<file path="config.mk">
export PLATFORM = asap7
export DESIGN_NAME = fsm_step_scheduler
export DESIGN_NICKNAME = d
export VERILOG_FILES = /design/src/rtl/fsm_step_scheduler.sv
export SDC_FILE = /design/constraint.sdc
export NUM_CORES = 1
export LEC_CHECK = 0
export ABC_AREA = 1
export BUFFER_PORTS_ARGS = -buffer_cell BUFx2_ASAP7_75t_R
export CAP_MARGIN = 20
export CORE_AREA = 1 1 11 11.2
export CORNER = BC
export DETAILED_ROUTE_END_ITERATION = 16
export DIE_AREA = 0 0 12 12.2
export HOLD_SLACK_MARGIN = 6.0
export PLACE_DENSITY_LB_ADDON = 0.2
export SLEW_MARGIN = 20
export SYNTH_ARGS = -nofsm -noshare
export SYNTH_HDL_FRONTEND = slang
export SYNTH_SLANG_ARGS = --single-unit
</file>
<file path="constraint.sdc">
# times in ps, capacitances in fF
create_clock -name clk -period 510 [get_ports clk]
set_clock_uncertainty 15 [all_clocks]
set_input_delay 76.5 -clock clk [delete_from_list [all_inputs] [get_ports clk]]
set_output_delay 76.5 -clock clk [all_outputs]
set_load 10 [all_outputs]
</file>
<file path="src/rtl/fsm_step_scheduler.sv">
`default_nettype none
// +--------------------------------------------------------------------------+
// | Module   : fsm_step_scheduler                                            |
// | Purpose  : Round-robin time-multiplexing of one 3-bit step unit over     |
// |            NUM_CH channel state registers. Optional: FSM_ILLEGAL_FLAG_EN |
// | Revision : 1.0 - initial release                                         |
// +--------------------------------------------------------------------------+
module fsm_step_scheduler #(
  parameter int NUM_CH = 4,
  parameter int CH_W   = 2
) (
  input  logic                clk,
  input  logic                reset,
  input  logic [NUM_CH-1:0]   req,
  input  logic [NUM_CH-1:0]   x_in,
  input  logic [NUM_CH-1:0]   clr,
  input  logic                load_en,
  input  logic [CH_W-1:0]     load_ch,
  input  logic [2:0]          load_state,
  output logic [NUM_CH-1:0]   grant,
  output logic                valid_out,
  output logic [CH_W-1:0]     ch_out,
  output logic                z_out,
  output logic [2:0]          state_out,
  output logic [3*NUM_CH-1:0] state_flat
`ifdef FSM_ILLEGAL_FLAG_EN
  ,
  output logic                err_out
`endif
);

  localparam logic [2:0] c_ST_000 = 3'b000;
  localparam logic [2:0] c_ST_001 = 3'b001;
  localparam logic [2:0] c_ST_010 = 3'b010;
  localparam logic [2:0] c_ST_011 = 3'b011;
  localparam logic [2:0] c_ST_100 = 3'b100;

  function automatic logic [2:0] f_next(input logic [2:0] y, input logic x);
    case (y)
      c_ST_000: f_next = x ? c_ST_001 : c_ST_000;
      c_ST_001: f_next = x ? c_ST_100 : c_ST_001;
      c_ST_010: f_next = x ? c_ST_001 : c_ST_010;
      c_ST_011: f_next = x ? c_ST_010 : c_ST_001;
      c_ST_100: f_next = x ? c_ST_100 : c_ST_011;
      default:  f_next = c_ST_000;
    endcase
  endfunction

  function automatic logic f_z(input logic [2:0] y);
    f_z = (y == c_ST_011) || (y == c_ST_100);
  endfunction

  logic [2:0]        r_state [NUM_CH];
  logic [CH_W-1:0]   r_ptr;
  logic              r_valid;
  logic [CH_W-1:0]   r_ch;
  logic              r_z;
  logic [2:0]        r_st;
  logic              r_err;

  logic [2:0]        w_state_nxt [NUM_CH];
  logic [CH_W-1:0]   w_ptr_nxt;
  logic              w_valid_nxt;
  logic [CH_W-1:0]   w_ch_nxt;
  logic              w_z_nxt;
  logic [2:0]        w_st_nxt;
  logic              w_err_nxt;

  logic [NUM_CH-1:0] w_elig;
  logic [NUM_CH-1:0] w_gnt_oh;
  logic              w_gnt_any;
  logic [CH_W-1:0]   w_gnt_idx;
  logic [CH_W-1:0]   w_cand;
  logic [2:0]        w_old;
  logic              w_x;
  logic [2:0]        w_new;

  // A channel being loaded or cleared this cycle must not also be stepped.
  for (genvar i = 0; i < NUM_CH; i++) begin : g_elig
    assign w_elig[i] = req[i] & ~clr[i] & ~(load_en & (load_ch == CH_W'(i)));
    assign state_flat[3*i +: 3] = r_state[i];
  end

  always_comb begin
    w_gnt_any = 1'b0;
    w_gnt_idx = '0;
    w_cand    = '0;
    for (int k = 1; k <= NUM_CH; k++) begin
      w_cand = CH_W'((int'(r_ptr) + k) % NUM_CH);
      if (!w_gnt_any && w_elig[w_cand]) begin
        w_gnt_any = 1'b1;
        w_gnt_idx = w_cand;
      end
    end
    w_gnt_oh = w_gnt_any ? (NUM_CH'(1) << w_gnt_idx) : '0;
  end

  always_comb begin
    w_old = c_ST_000;
    w_x   = 1'b0;
    for (int i = 0; i < NUM_CH; i++) begin
      if (w_gnt_oh[i]) begin
        w_old = r_state[i];
        w_x   = x_in[i];
      end
    end
    w_new = f_next(w_old, w_x);
  end

  // Next-state: per-channel priority is load > clr > step.
  always_comb begin
    for (int i = 0; i < NUM_CH; i++) begin
      w_state_nxt[i] = r_state[i];
      if (load_en && (load_ch == CH_W'(i)))
        w_state_nxt[i] = load_state;
      else if (clr[i])
        w_state_nxt[i] = c_ST_000;
      else if (w_gnt_oh[i])
        w_state_nxt[i] = w_new;
    end
    w_ptr_nxt   = w_gnt_any ? w_gnt_idx : r_ptr;
    w_valid_nxt = w_gnt_any;
    w_ch_nxt    = w_gnt_any ? w_gnt_idx : r_ch;
    w_z_nxt     = w_gnt_any ? f_z(w_old) : r_z;
    w_st_nxt    = w_gnt_any ? w_new : r_st;
    w_err_nxt   = w_gnt_any && (w_old > c_ST_100);
  end

  always_ff @(posedge clk) begin
    if (reset) begin
      for (int i = 0; i < NUM_CH; i++) r_state[i] <= c_ST_000;
      r_ptr   <= CH_W'(NUM_CH - 1);
      r_valid <= 1'b0;
      r_ch    <= '0;
      r_z     <= 1'b0;
      r_st    <= c_ST_000;
      r_err   <= 1'b0;
    end else begin
      for (int i = 0; i < NUM_CH; i++) r_state[i] <= w_state_nxt[i];
      r_ptr   <= w_ptr_nxt;
      r_valid <= w_valid_nxt;
      r_ch    <= w_ch_nxt;
      r_z     <= w_z_nxt;
      r_st    <= w_st_nxt;
      r_err   <= w_err_nxt;
    end
  end

  always_comb begin
    grant     = reset ? '0 : w_gnt_oh;
    valid_out = r_valid;
    ch_out    = r_ch;
    z_out     = r_z;
    state_out = r_st;
  end

`ifdef FSM_ILLEGAL_FLAG_EN
  assign err_out = r_err;
`else
  logic w_err_unused;
  assign w_err_unused = r_err;
`endif

endmodule
`default_nettype wire

</file>
==> results of run 1 <==
==> power groups by stage <==
stage / combinational (mW) / clock, mW / sequential (mW)
finish: 0.817 / 0.0303 / 0.128
detailed placement: 0.822 / 0 / 0.132
global placement: 0.823 / 0 / 0.132
CTS: 0.823 / 0.0313 / 0.129
floorplan: 0.740 / 0 / 0.125
global route: 0.855 / 0.0328 / 0.131
==> layer usage <==
| metal | global-route usage [%] | part of all wire (%) | vias to the layer above |
|---|---|---|---|
| M2 | 15.1 | 44 | 1242 |
| M1 | - | - | 983 |
| M6 | 0 | 0 | 0 |
| M3 | 11.9 | 46 | 116 |
| M5 | 0.984 | 2.0 | 0 |
| M4 | 1.63 | 7.9 | 17 |
| M7 | 0 | 0 | - |
==> area by class of cell <==
cell class,count,area share (%)
multi-input cells,201,62.6
repair buffers,43,8.28
flip-flops and latches,21,16.1
clock buffers,4,0.766
inverters,52,6.59
well taps,74,5.67
==> state kept, by name (all words and copies together), names as in the netlist <==
signal and count:
z_out 1, state_out 3, r_state 12, ch_out 2
valid_out 1, r_ptr 2
==> worst min-delay path by stage <==
| stage | to | slack [ps] | cells after the start | startpoint |
|---|---|---|---|---|
| floorplan | r_state[0][0]$_SDFFE_PP0P_ | 29 | 2 | r_state[0][0]$_SDFFE_PP0P_ |
| global placement | r_state[2][0]$_SDFFE_PP0P_ | 30 | 2 | r_state[2][0]$_SDFFE_PP0P_ |
| detailed placement | state_out[0]$_SDFFE_PP0P_ | 30 | 2 | state_out[0]$_SDFFE_PP0P_ |
| CTS | state_out[0]$_SDFFE_PP0P_ | 31 | 2 | state_out[0]$_SDFFE_PP0P_ |
| global route | r_state[0][2]$_SDFFE_PP0P_ | 33 | 2 | r_state[0][2]$_SDFFE_PP0P_ |
| finish | state_out[0]$_SDFFE_PP0P_ | 31 | 2 | state_out[0]$_SDFFE_PP0P_ |
==> placed cells by master, fill, tap and decap left out, types with 3 or more instances in the layout <==
cell,instances
BUFx2,46
INVx1,45
AOI21x1,37
NOR2x1,25
DFFHQNx1,21
OAI21x1,20
NAND2x1,18
AO21x1,17
NAND2x2,16
NAND3x1,14
OA21x2,14
NOR2x2,12
AND2x2,8
OAI22x1,5
NOR3x1,4
NAND3x2,3
INVx4,3
INVx2,3
==> cells by family (layout without fill, tap and decap cells) <==
kind of cell	after synthesis	in the layout	share of synthesized area [%]
and+or+nand+nor	103	103	37.8
AOI/OAI and AO/OA	95	95	31.2
buffers and inverters	61	99	11.5
DFF	21	21	18.1
xor gates and xnor gates	3	3	1.47
==> critical path: stages, from the launching register on <==
cell	delay, ps
DFFHQNx1	39
BUFx3	24
INVx1	47
AOI21x1	33
OAI21x1	17
NAND2x2	23
NAND2x2	12
NAND2x2	13
OAI21x1	29
INVx4	23
NAND2x2	12
NOR2x1	9
BUFx2	27
==> through the flow <==
stage	hold WS [ps]	setup WS (ps)	instances	area, sq um	util, %
after floorplan	29.1	140	283	33.8	-
after global placement	30.3	84.3	391	37.8	38.0
after detailed placement	30.3	84.5	391	37.8	38.0
after CTS	31.5	62.4	395	38.1	38.3
after global routing	33.3	45.9	395	38.1	38.3
final	31.4	62.6	395	38.1	38.3
==> results.yml, run 1 <==
finish:
  seq_area_sq_um: 6.12
  drive_gt1_share_pct: 34.6
  area_growth_pct: 12.5
  multi_input_area_sq_um: 23.8
  nFillCells: 533
  fin_nets: 342
  diodes: 0
routing:
  vias: 2358
  firstDrtPassIters: 2
  wl_m4_microns: 55
  vias_per_cell: 5.97
  finalWirelength_microns: 696
  first_iter_violations: 25
  drc: 0
  wl_per_cell_microns: 1.76
  route.m3.wl_microns: 321
  wl_m2_microns: 305
  ant_nets: 0
global_routing:
  grtUsageTotal_pct: 6.13
  globalRouteOverflowTotal: 0
  grt_pass1_wl_mm: 1.18
  grt_pass1_vias: 2335
  grt_max_degree: 22
clock_tree:
  clk_pin_slew_ps: 27
  cts_made_buffers: 3
  cts-htree-levels: 1
  cts_resized: 0
  ctsHoldBuffers: 0
  clk_latency_ps: 35
  cts_setup_buffers: 0
  cts_root_buffer: "BUFx2"
  clock-sinks: 21
  cts_buffer_depth: 2
  cts_tree: "done"
placement:
  dp_hpwl_microns: 601
  io_buffer_count: 42
  gp_congestion: 0.551
die:
  start_util_pct: 34.1
  pin_count: 43
  die_w_microns: 12
  die_area_sq_um: 146
  dieHeight_microns: 12.2
  core_sq_um: 99.3
  placementRows: 37
timing:
  tns_ps: 0
  max_freq_mhz: 2240
  fin_crit_ps: 447
  slew_headroom_pct: 69.4
  finalMaxSlewViolations: 0
  setup_violations: 0
  rsz0062_at_grt: "no"
  hold_violations: 0
  tightestPinTransition_ps: 97.8
  fin_crit_sh_pct: 87.7
yosys:
  yosysTopAreaCell: "DFFHQNx1"
  seq_area_frac_synth_pct: 18.1
  synthTopCellsByCount: "45 x INVx1, 37 x AOI21x1, 25 x NOR2x1"
  synth_flop_cell: "DFFHQNx1"
  synth_top_area_share_pct: 18.1
  synthDistinctLibCells: 29
  synthCells: 283
  async_flop_share_pct: 0
  avgSynthCellArea_sq_um: 0.120
  synth_most_common_cell: "INVx1"
  syn_area_sq_um: 33.8
  synth_area_leaders: "DFFHQNx1 18%, AOI21x1 13%, NAND2x2 6.9%, OAI21x1 6.9%, NAND3x1 6.6%"
  synth_nets: 303
  ys_warn_count: 1
  synth-seq-cells: 21
power_and_ir_drop:
  ir_drop_v: 0.00881
  p_sw_mw: 0.613
  total_power_mw: 0.976
  seqPwrFrac_pct: 13.2
  p_int_mw: 0.363
  p_clk_share_pct: 3.1
  p_leak_nw: 21.7
  swShare_pct: 62.8
  p_per_area_nw_per_um2: 25700
  pwr-share-comb_pct: 83.7
setup_path:
  r2r-end: "r_state[2][1]$_SDFFE_PP0P_"
  r2r-start: "r_ptr[0]$_SDFFE_PP1P_"
  critPathLaunchType: "register"
  critPathArrivalTime_ps: 356
  crit_path_start: "r_ptr[0]$_SDFFE_PP1P_"
  reg2reg_depth: 17
  crit_required_ps: 419
  crit_path_max_fanout: 11
  r2r_slack_ps: 94
  path_class: "reg2out"
  critPathCaptureType: "output port"
  critPathCapture: "grant[3]"
status:
  outcome: "finished clean"
run:
  maxCapViolCount: 0
worst_hold_path:
  holdCritPathClass: "reg2reg"
No activity file was read; power rests on OpenSTA's default activity.
==> run 2, diff against run 1 <==
--- a/config.mk
+++ b/config.mk
@@ -12,6 +12,7 @@
 export CORNER = BC
 export DETAILED_ROUTE_END_ITERATION = 16
 export DIE_AREA = 0 0 12 12.2
+export GPL_TIMING_DRIVEN = 0
 export HOLD_SLACK_MARGIN = 6.0
 export PLACE_DENSITY_LB_ADDON = 0.2
 export SLEW_MARGIN = 20
==> run 2 against run 1 <==
  * Setup slack gained 43 ps
  * Sequential power is essentially flat
  * Total power grew 1.3%
  * Cell count grew 1.3%
  * Register-to-register slack gained 45 ps
  * Fmax grew 11%
  * Die area is the same
  * Clock-buffer cell count is the same
  * Highest routed layer unchanged
==> results.yml, run 2 (synthesized netlist as in run 1, its figures left out) <==
status:
  outcome: "finished clean"
power_and_ir_drop:
  ir_drop_v: 0.00916
  p_per_area_nw_per_um2: 25300
  p_leak_nw: 22.8
  total_power_mw: 0.989
clock_tree:
  cts_buffer_depth: 2
  clock-sinks: 21
  clk_latency_ps: 35
  cts-htree-levels: 1
  cts_made_buffers: 3
  cts_tree: "done"
  clk_pin_slew_ps: 28
  cts_root_buffer: "BUFx2"
  cts_resized: 0
  cts_setup_buffers: 0
  ctsHoldBuffers: 0
finish:
  fin_nets: 347
  nFillCells: 539
  drive_gt1_share_pct: 35.6
  diodes: 0
  multi_input_area_sq_um: 23.8
  top_register: "r_state"
  largest_reg_flops: 12
  area_growth_pct: 15.6
  layout_common_cells: "45 x INVx1, 45 x BUFx2, 37 x AOI21x1, 25 x NOR2x1, 21 x DFFHQNx1"
  seq_area_sq_um: 6.12
  final_area_sq_um: 39.1
die:
  pin_count: 43
  die_w_microns: 12
  dieHeight_microns: 12.2
  core_sq_um: 99.3
  placementRows: 37
  start_util_pct: 34.1
  die_area_sq_um: 146
global_routing:
  grt_max_degree: 12
  grtUsageTotal_pct: 6.11
  grt_pass1_vias: 2271
  globalRouteOverflowTotal: 0
  grt_pass1_wl_mm: 1.16
routing:
  firstDrtPassIters: 2
  vias_per_cell: 5.70
  route.m3.wl_microns: 313
  wl_per_cell_microns: 1.73
  vias: 2279
  first_iter_violations: 38
  finalWirelength_microns: 693
  wl_m4_microns: 47
  drc: 0
  wl_m2_microns: 318
  top_layer: "M5"
  ant_nets: 0
timing:
  finalMaxSlewViolations: 0
  worst_hold_slack_ps: 31.3
  setup_violations: 0
  hold_violations: 0
  fin_crit_ps: 404
  fin_crit_sh_pct: 79.3
  tns_ps: 0
  tightestPinTransition_ps: 90.1
  rsz0062_at_grt: "no"
  max_freq_mhz: 2470
  slew_headroom_pct: 71.9
placement:
  gp_congestion: 0.544
  place_area_sq_um: 38.8
  io_buffer_count: 39
  dp_hpwl_microns: 588
setup_path:
  critPathArrivalTime_ps: 313
  critPathLaunchType: "register"
  crit_required_ps: 419
  crit_path_max_fanout: 10
  critPathCaptureType: "output port"
  path_class: "reg2out"
run:
  maxCapViolCount: 0
worst_hold_path:
  holdCritPathClass: "reg2reg"
==> run 2: cell count changes in the layout (fill, tap and decap cells not counted), sizes merged <==
cell / previous run / this run
BUF: 47 / 52
==> run 2: worst paths after layout <==
check / start / end / slack, ps / cells after the start
max: r_ptr[0]$_SDFFE_PP1P_ / grant[3] / 106 / 12
min: state_out[1]$_SDFFE_PP0P_ / state_out[1]$_SDFFE_PP0P_ / 31 / 2
max reg2reg: r_ptr[0]$_SDFFE_PP1P_ / r_state[0][2]$_SDFFE_PP0P_ / 139 / 16
min reg2reg: state_out[1]$_SDFFE_PP0P_ / state_out[1]$_SDFFE_PP0P_ / 31 / 2
==> run 2: critical path: stages, from the launching register on <==
cell and delay, ps:
DFFHQNx1 47, INVx1 14, BUFx5 26, AOI21x1 16
NOR2x2 13, NOR2x2 14, NAND2x2 15, NOR2x2 11
OAI21x1 37, INVx4 22, NAND2x2 19, NOR2x1 9
BUFx2 27
==> run 2: stage by stage <==
stage,util (%),std cells,worst slack (ps)
floorplan,-,283,140
finish,39.4,400,106
global placement,39.1,396,101
detailed placement,39.1,396,101
global route,39.4,400,90.3
CTS,39.4,400,105
==> run 2: layout make-up <==
cell class              count  share of cell area [%]
multi-input cells         201                    60.9
plain buffers               9                    3.50
clock buffers               4                   0.745
repair buffers             39                    7.27
well taps                  74                    5.52
inverters                  52                    6.41
flip-flops and latches     21                    15.7
==> run 2: routing by layer <==
layer,vias up,track usage [%]
M7,-,0
M4,15,1.74
M6,0,0
M2,1185,15.3
M1,994,-
M5,0,0.984
M3,85,11.7
==> run 2: report_power, final <==
part	total (mW)	internal, mW	switching [mW]
logic	0.834	0.253	0.581
clock network	0.0299	0.0105	0.0194
registers	0.125	0.109	0.0159
total	0.989	0.373	0.616
==> run 3, diff against run 2 <==
--- a/config.mk
+++ b/config.mk
@@ -5,13 +5,13 @@
 export SDC_FILE = /design/constraint.sdc
 export NUM_CORES = 1
 export LEC_CHECK = 0
-export ABC_AREA = 1
+export ABC_AREA = 0
 export BUFFER_PORTS_ARGS = -buffer_cell BUFx2_ASAP7_75t_R
 export CAP_MARGIN = 20
-export CORE_AREA = 1 1 11 11.2
+export CORE_AREA = 1 1 9.7 9.9
 export CORNER = BC
 export DETAILED_ROUTE_END_ITERATION = 16
-export DIE_AREA = 0 0 12 12.2
+export DIE_AREA = 0 0 10.7 10.9
 export GPL_TIMING_DRIVEN = 0
 export HOLD_SLACK_MARGIN = 6.0
 export PLACE_DENSITY_LB_ADDON = 0.2
==> constraint.sdc (replaced) <==
# times in ps, capacitances in fF
create_clock -name clk -period 330 [get_ports clk]
set_clock_uncertainty 15 [all_clocks]
set_input_delay 49.5 -clock clk [delete_from_list [all_inputs] [get_ports clk]]
set_output_delay 49.5 -clock clk [all_outputs]
set_load 10 [all_outputs]
==> run 3 against run 2 <==
  * Die area is 20% lower
  * Non-clock buffer count down 3
  * Cell count shrank 21%
  * Clock-buffer cell count did not move
  * Core utilization rose by 1.5 points
  * Via count fell by 8.6%
  * Clock power rose by 120%
  * Critical endpoint is now r_state[1][0]$_SDFFE_PP0P_
==> results.yml, run 3 <==
status:
  outcome: "finished clean"
timing:
  fin_crit_sh_pct: 96.3
  setup_violations: 0
  fin_crit_ps: 318
  slew_headroom_pct: 80.2
  finalMaxSlewViolations: 0
  tightestPinTransition_ps: 63.3
  max_freq_mhz: 3150
  rsz0062_at_grt: "no"
  worst_hold_slack_ps: 13.2
  setup_ws_ps: 12.2
  hold_violations: 0
yosys:
  synthTopCellsByCount: "33 x INVx1, 21 x DFFHQNx1, 19 x NAND2x1"
  syn_area_sq_um: 25.4
  ys_warn_count: 1
  synthCells: 210
  synth_nets: 230
  seq_area_frac_synth_pct: 24.1
  avgSynthCellArea_sq_um: 0.121
  synthSimpleGateAreaFrac_pct: 26.3
  synthAdderAreaFrac_pct: 0
  synth_top_area_share_pct: 24.1
  synth_area_leaders: "DFFHQNx1 24%, OA211x2 7.8%, NAND2x1 6.6%, AND2x2 5.9%, INVx1 5.7%"
  yosysTopAreaCell: "DFFHQNx1"
  synthDistinctLibCells: 33
  synth_comb_area_leader: "compound AO/OA/AOI/OAI gates"
  synth_flop_cell: "DFFHQNx1"
  synth-seq-cells: 21
  synth_xor_area_share_pct: 1.26
  async_flop_share_pct: 0
  synth_compound_area_share_pct: 39.9
  synth_most_common_cell: "INVx1"
clock_tree:
  cts-htree-levels: 1
  cts_tree: "done"
  cts_setup_buffers: 0
  clk_pin_slew_ps: 31
  cts_buffer_depth: 2
  clk_latency_ps: 37
  clock-sinks: 21
  cts_made_buffers: 3
  cts_root_buffer: "BUFx2"
  cts_resized: 0
  ctsHoldBuffers: 0
global_routing:
  grtUsageTotal_pct: 6.17
  globalRouteOverflowTotal: 0
  grt_pass1_wl_microns: 919
  grt_pass1_vias: 1899
  grt_max_degree: 13
finish:
  largest_reg_flops: 12
  layout_common_cells: "44 x BUFx2, 33 x INVx1, 21 x DFFHQNx1, 19 x NAND2x1"
  final_common_cell: "BUFx2"
  diodes: 0
  drive_gt1_share_pct: 45.5
  final_area_sq_um: 30.5
  seq_area_sq_um: 6.12
  top_register: "r_state"
  multi_input_area_sq_um: 17.1
  finalNonFillerCells: 317
  utilization_pct: 40.9
  area_growth_pct: 20.3
  fin_nets: 274
  nFillCells: 408
routing:
  firstDrtPassIters: 3
  vias_per_cell: 6.57
  first_iter_violations: 31
  vias: 2083
  finalWirelength_microns: 586
  drc: 0
  wl_m2_microns: 251
  top_layer: "M5"
  route.m3.wl_microns: 255
  ant_nets: 0
  wl_m4_microns: 65
  wl_per_cell_microns: 1.85
die:
  die_area_sq_um: 117
  placementRows: 32
  dieHeight_microns: 10.9
  start_util_pct: 34.0
  core_sq_um: 74.6
  pin_count: 43
  die_w_microns: 10.7
worst_hold_path:
  hold_depth: 2
  holdCritPathClass: "in2reg"
  whs_endpoint: "z_out$_SDFFE_PP0P_"
  min_from: "reset"
placement:
  post-place-cells: 313
  gp_congestion: 0.538
  dp_hpwl_microns: 492
  place_ws_ps: -15.0
  place_area_sq_um: 30.1
  io_buffer_count: 39
setup_path:
  r2r-start: "r_ptr[1]$_SDFFE_PP1P_"
  critPathArrivalTime_ps: 340
  critPathLaunchType: "register"
  critPathCaptureType: "register"
  crit_required_ps: 352
  r2r-end: "r_state[1][0]$_SDFFE_PP0P_"
  reg2reg_depth: 11
  r2r_slack_ps: 12
  path_class: "reg2reg"
  crit_path_max_fanout: 7
power_and_ir_drop:
  seqPwrFrac_pct: 35.9
  swShare_pct: 38.7
  p_int_mw: 0.194
  pwr-share-comb_pct: 43.7
  ir_drop_v: 0.00195
  p_leak_nw: 18.3
  p_clk_share_pct: 20.4
  p_sw_mw: 0.123
  p_per_area_nw_per_um2: 10400
run:
  maxCapViolCount: 0
-- run 3: power groups by stage --
stage / Clock [mW] / Sequential (mW) / Combinational, mW
2_1_floorplan: 0 / 0.117 / 0.114
3_3_place_gp: 0 / 0.118 / 0.139
3_5_place_dp: 0 / 0.118 / 0.139
4_1_cts: 0.0656 / 0.114 / 0.139
5_1_grt: 0.0677 / 0.115 / 0.144
6_report: 0.0647 / 0.114 / 0.139
-- run 3: how the worst max path moves through the flow --
stage                          startpoint                    endpoint  slack [ps]
finish              r_ptr[1]$_SDFFE_PP1P_  r_state[1][0]$_SDFFE_PP0P_          12
global route        r_ptr[1]$_SDFFE_PP1P_  r_state[1][0]$_SDFFE_PP0P_           3
CTS                 r_ptr[1]$_SDFFE_PP1P_                    grant[1]          13
detailed placement             load_ch[0]  r_state[1][0]$_SDFFE_PP0P_         -15
global placement               load_ch[0]  r_state[2][0]$_SDFFE_PP0P_         -14
floorplan                         load_en  r_state[1][0]$_SDFFE_PP0P_          15
-- run 3: cell families (layout without fill, tap and decap cells) --
kind of cell	after synthesis	after routing
compound gates	75	75
xor+xnor	2	2
buf+inv	39	82
flops	21	21
simple gates	73	73
-- run 3: critical path, cell delays in order, from the launching register on --
cell,delay (ps)
DFFHQNx1,39
BUFx3,19
INVx1,19
AND2x2,21
AO221x1,23
OR2x2,25
OA222x2,25
OA211x2,29
BUFx6f,15
OA211x2,32
OR3x1,29
OA211x2,25
-- run 3: cell type report --
cell class                      instances  share of cell area [%]
Inverter                               33                    4.73
Tap cell                               64                    6.11
Clock buffer                            4                    1.48
Sequential cell                        21                    20.1
Multi-Input combinational cell        150                    56.1
Buffer                                  6                    2.20
Timing Repair Buffer                   39                    9.31
-- run 3: layer usage --
metal / global-route usage (%) / up-vias
M1: - / 832
M2: 15.4 / 1122
M3: 11.0 / 113
M4: 2.37 / 16
M5: 1.52 / 0
M6: 0 / 0
M7: 0 / -
-- run 3: metrics by stage --
step	total power, mW	TNS [ps]
finish	0.317	0
global route	0.326	0
CTS	0.319	0
detailed placement	0.256	-96.9
global placement	0.256	-98.0
floorplan	0.230	0
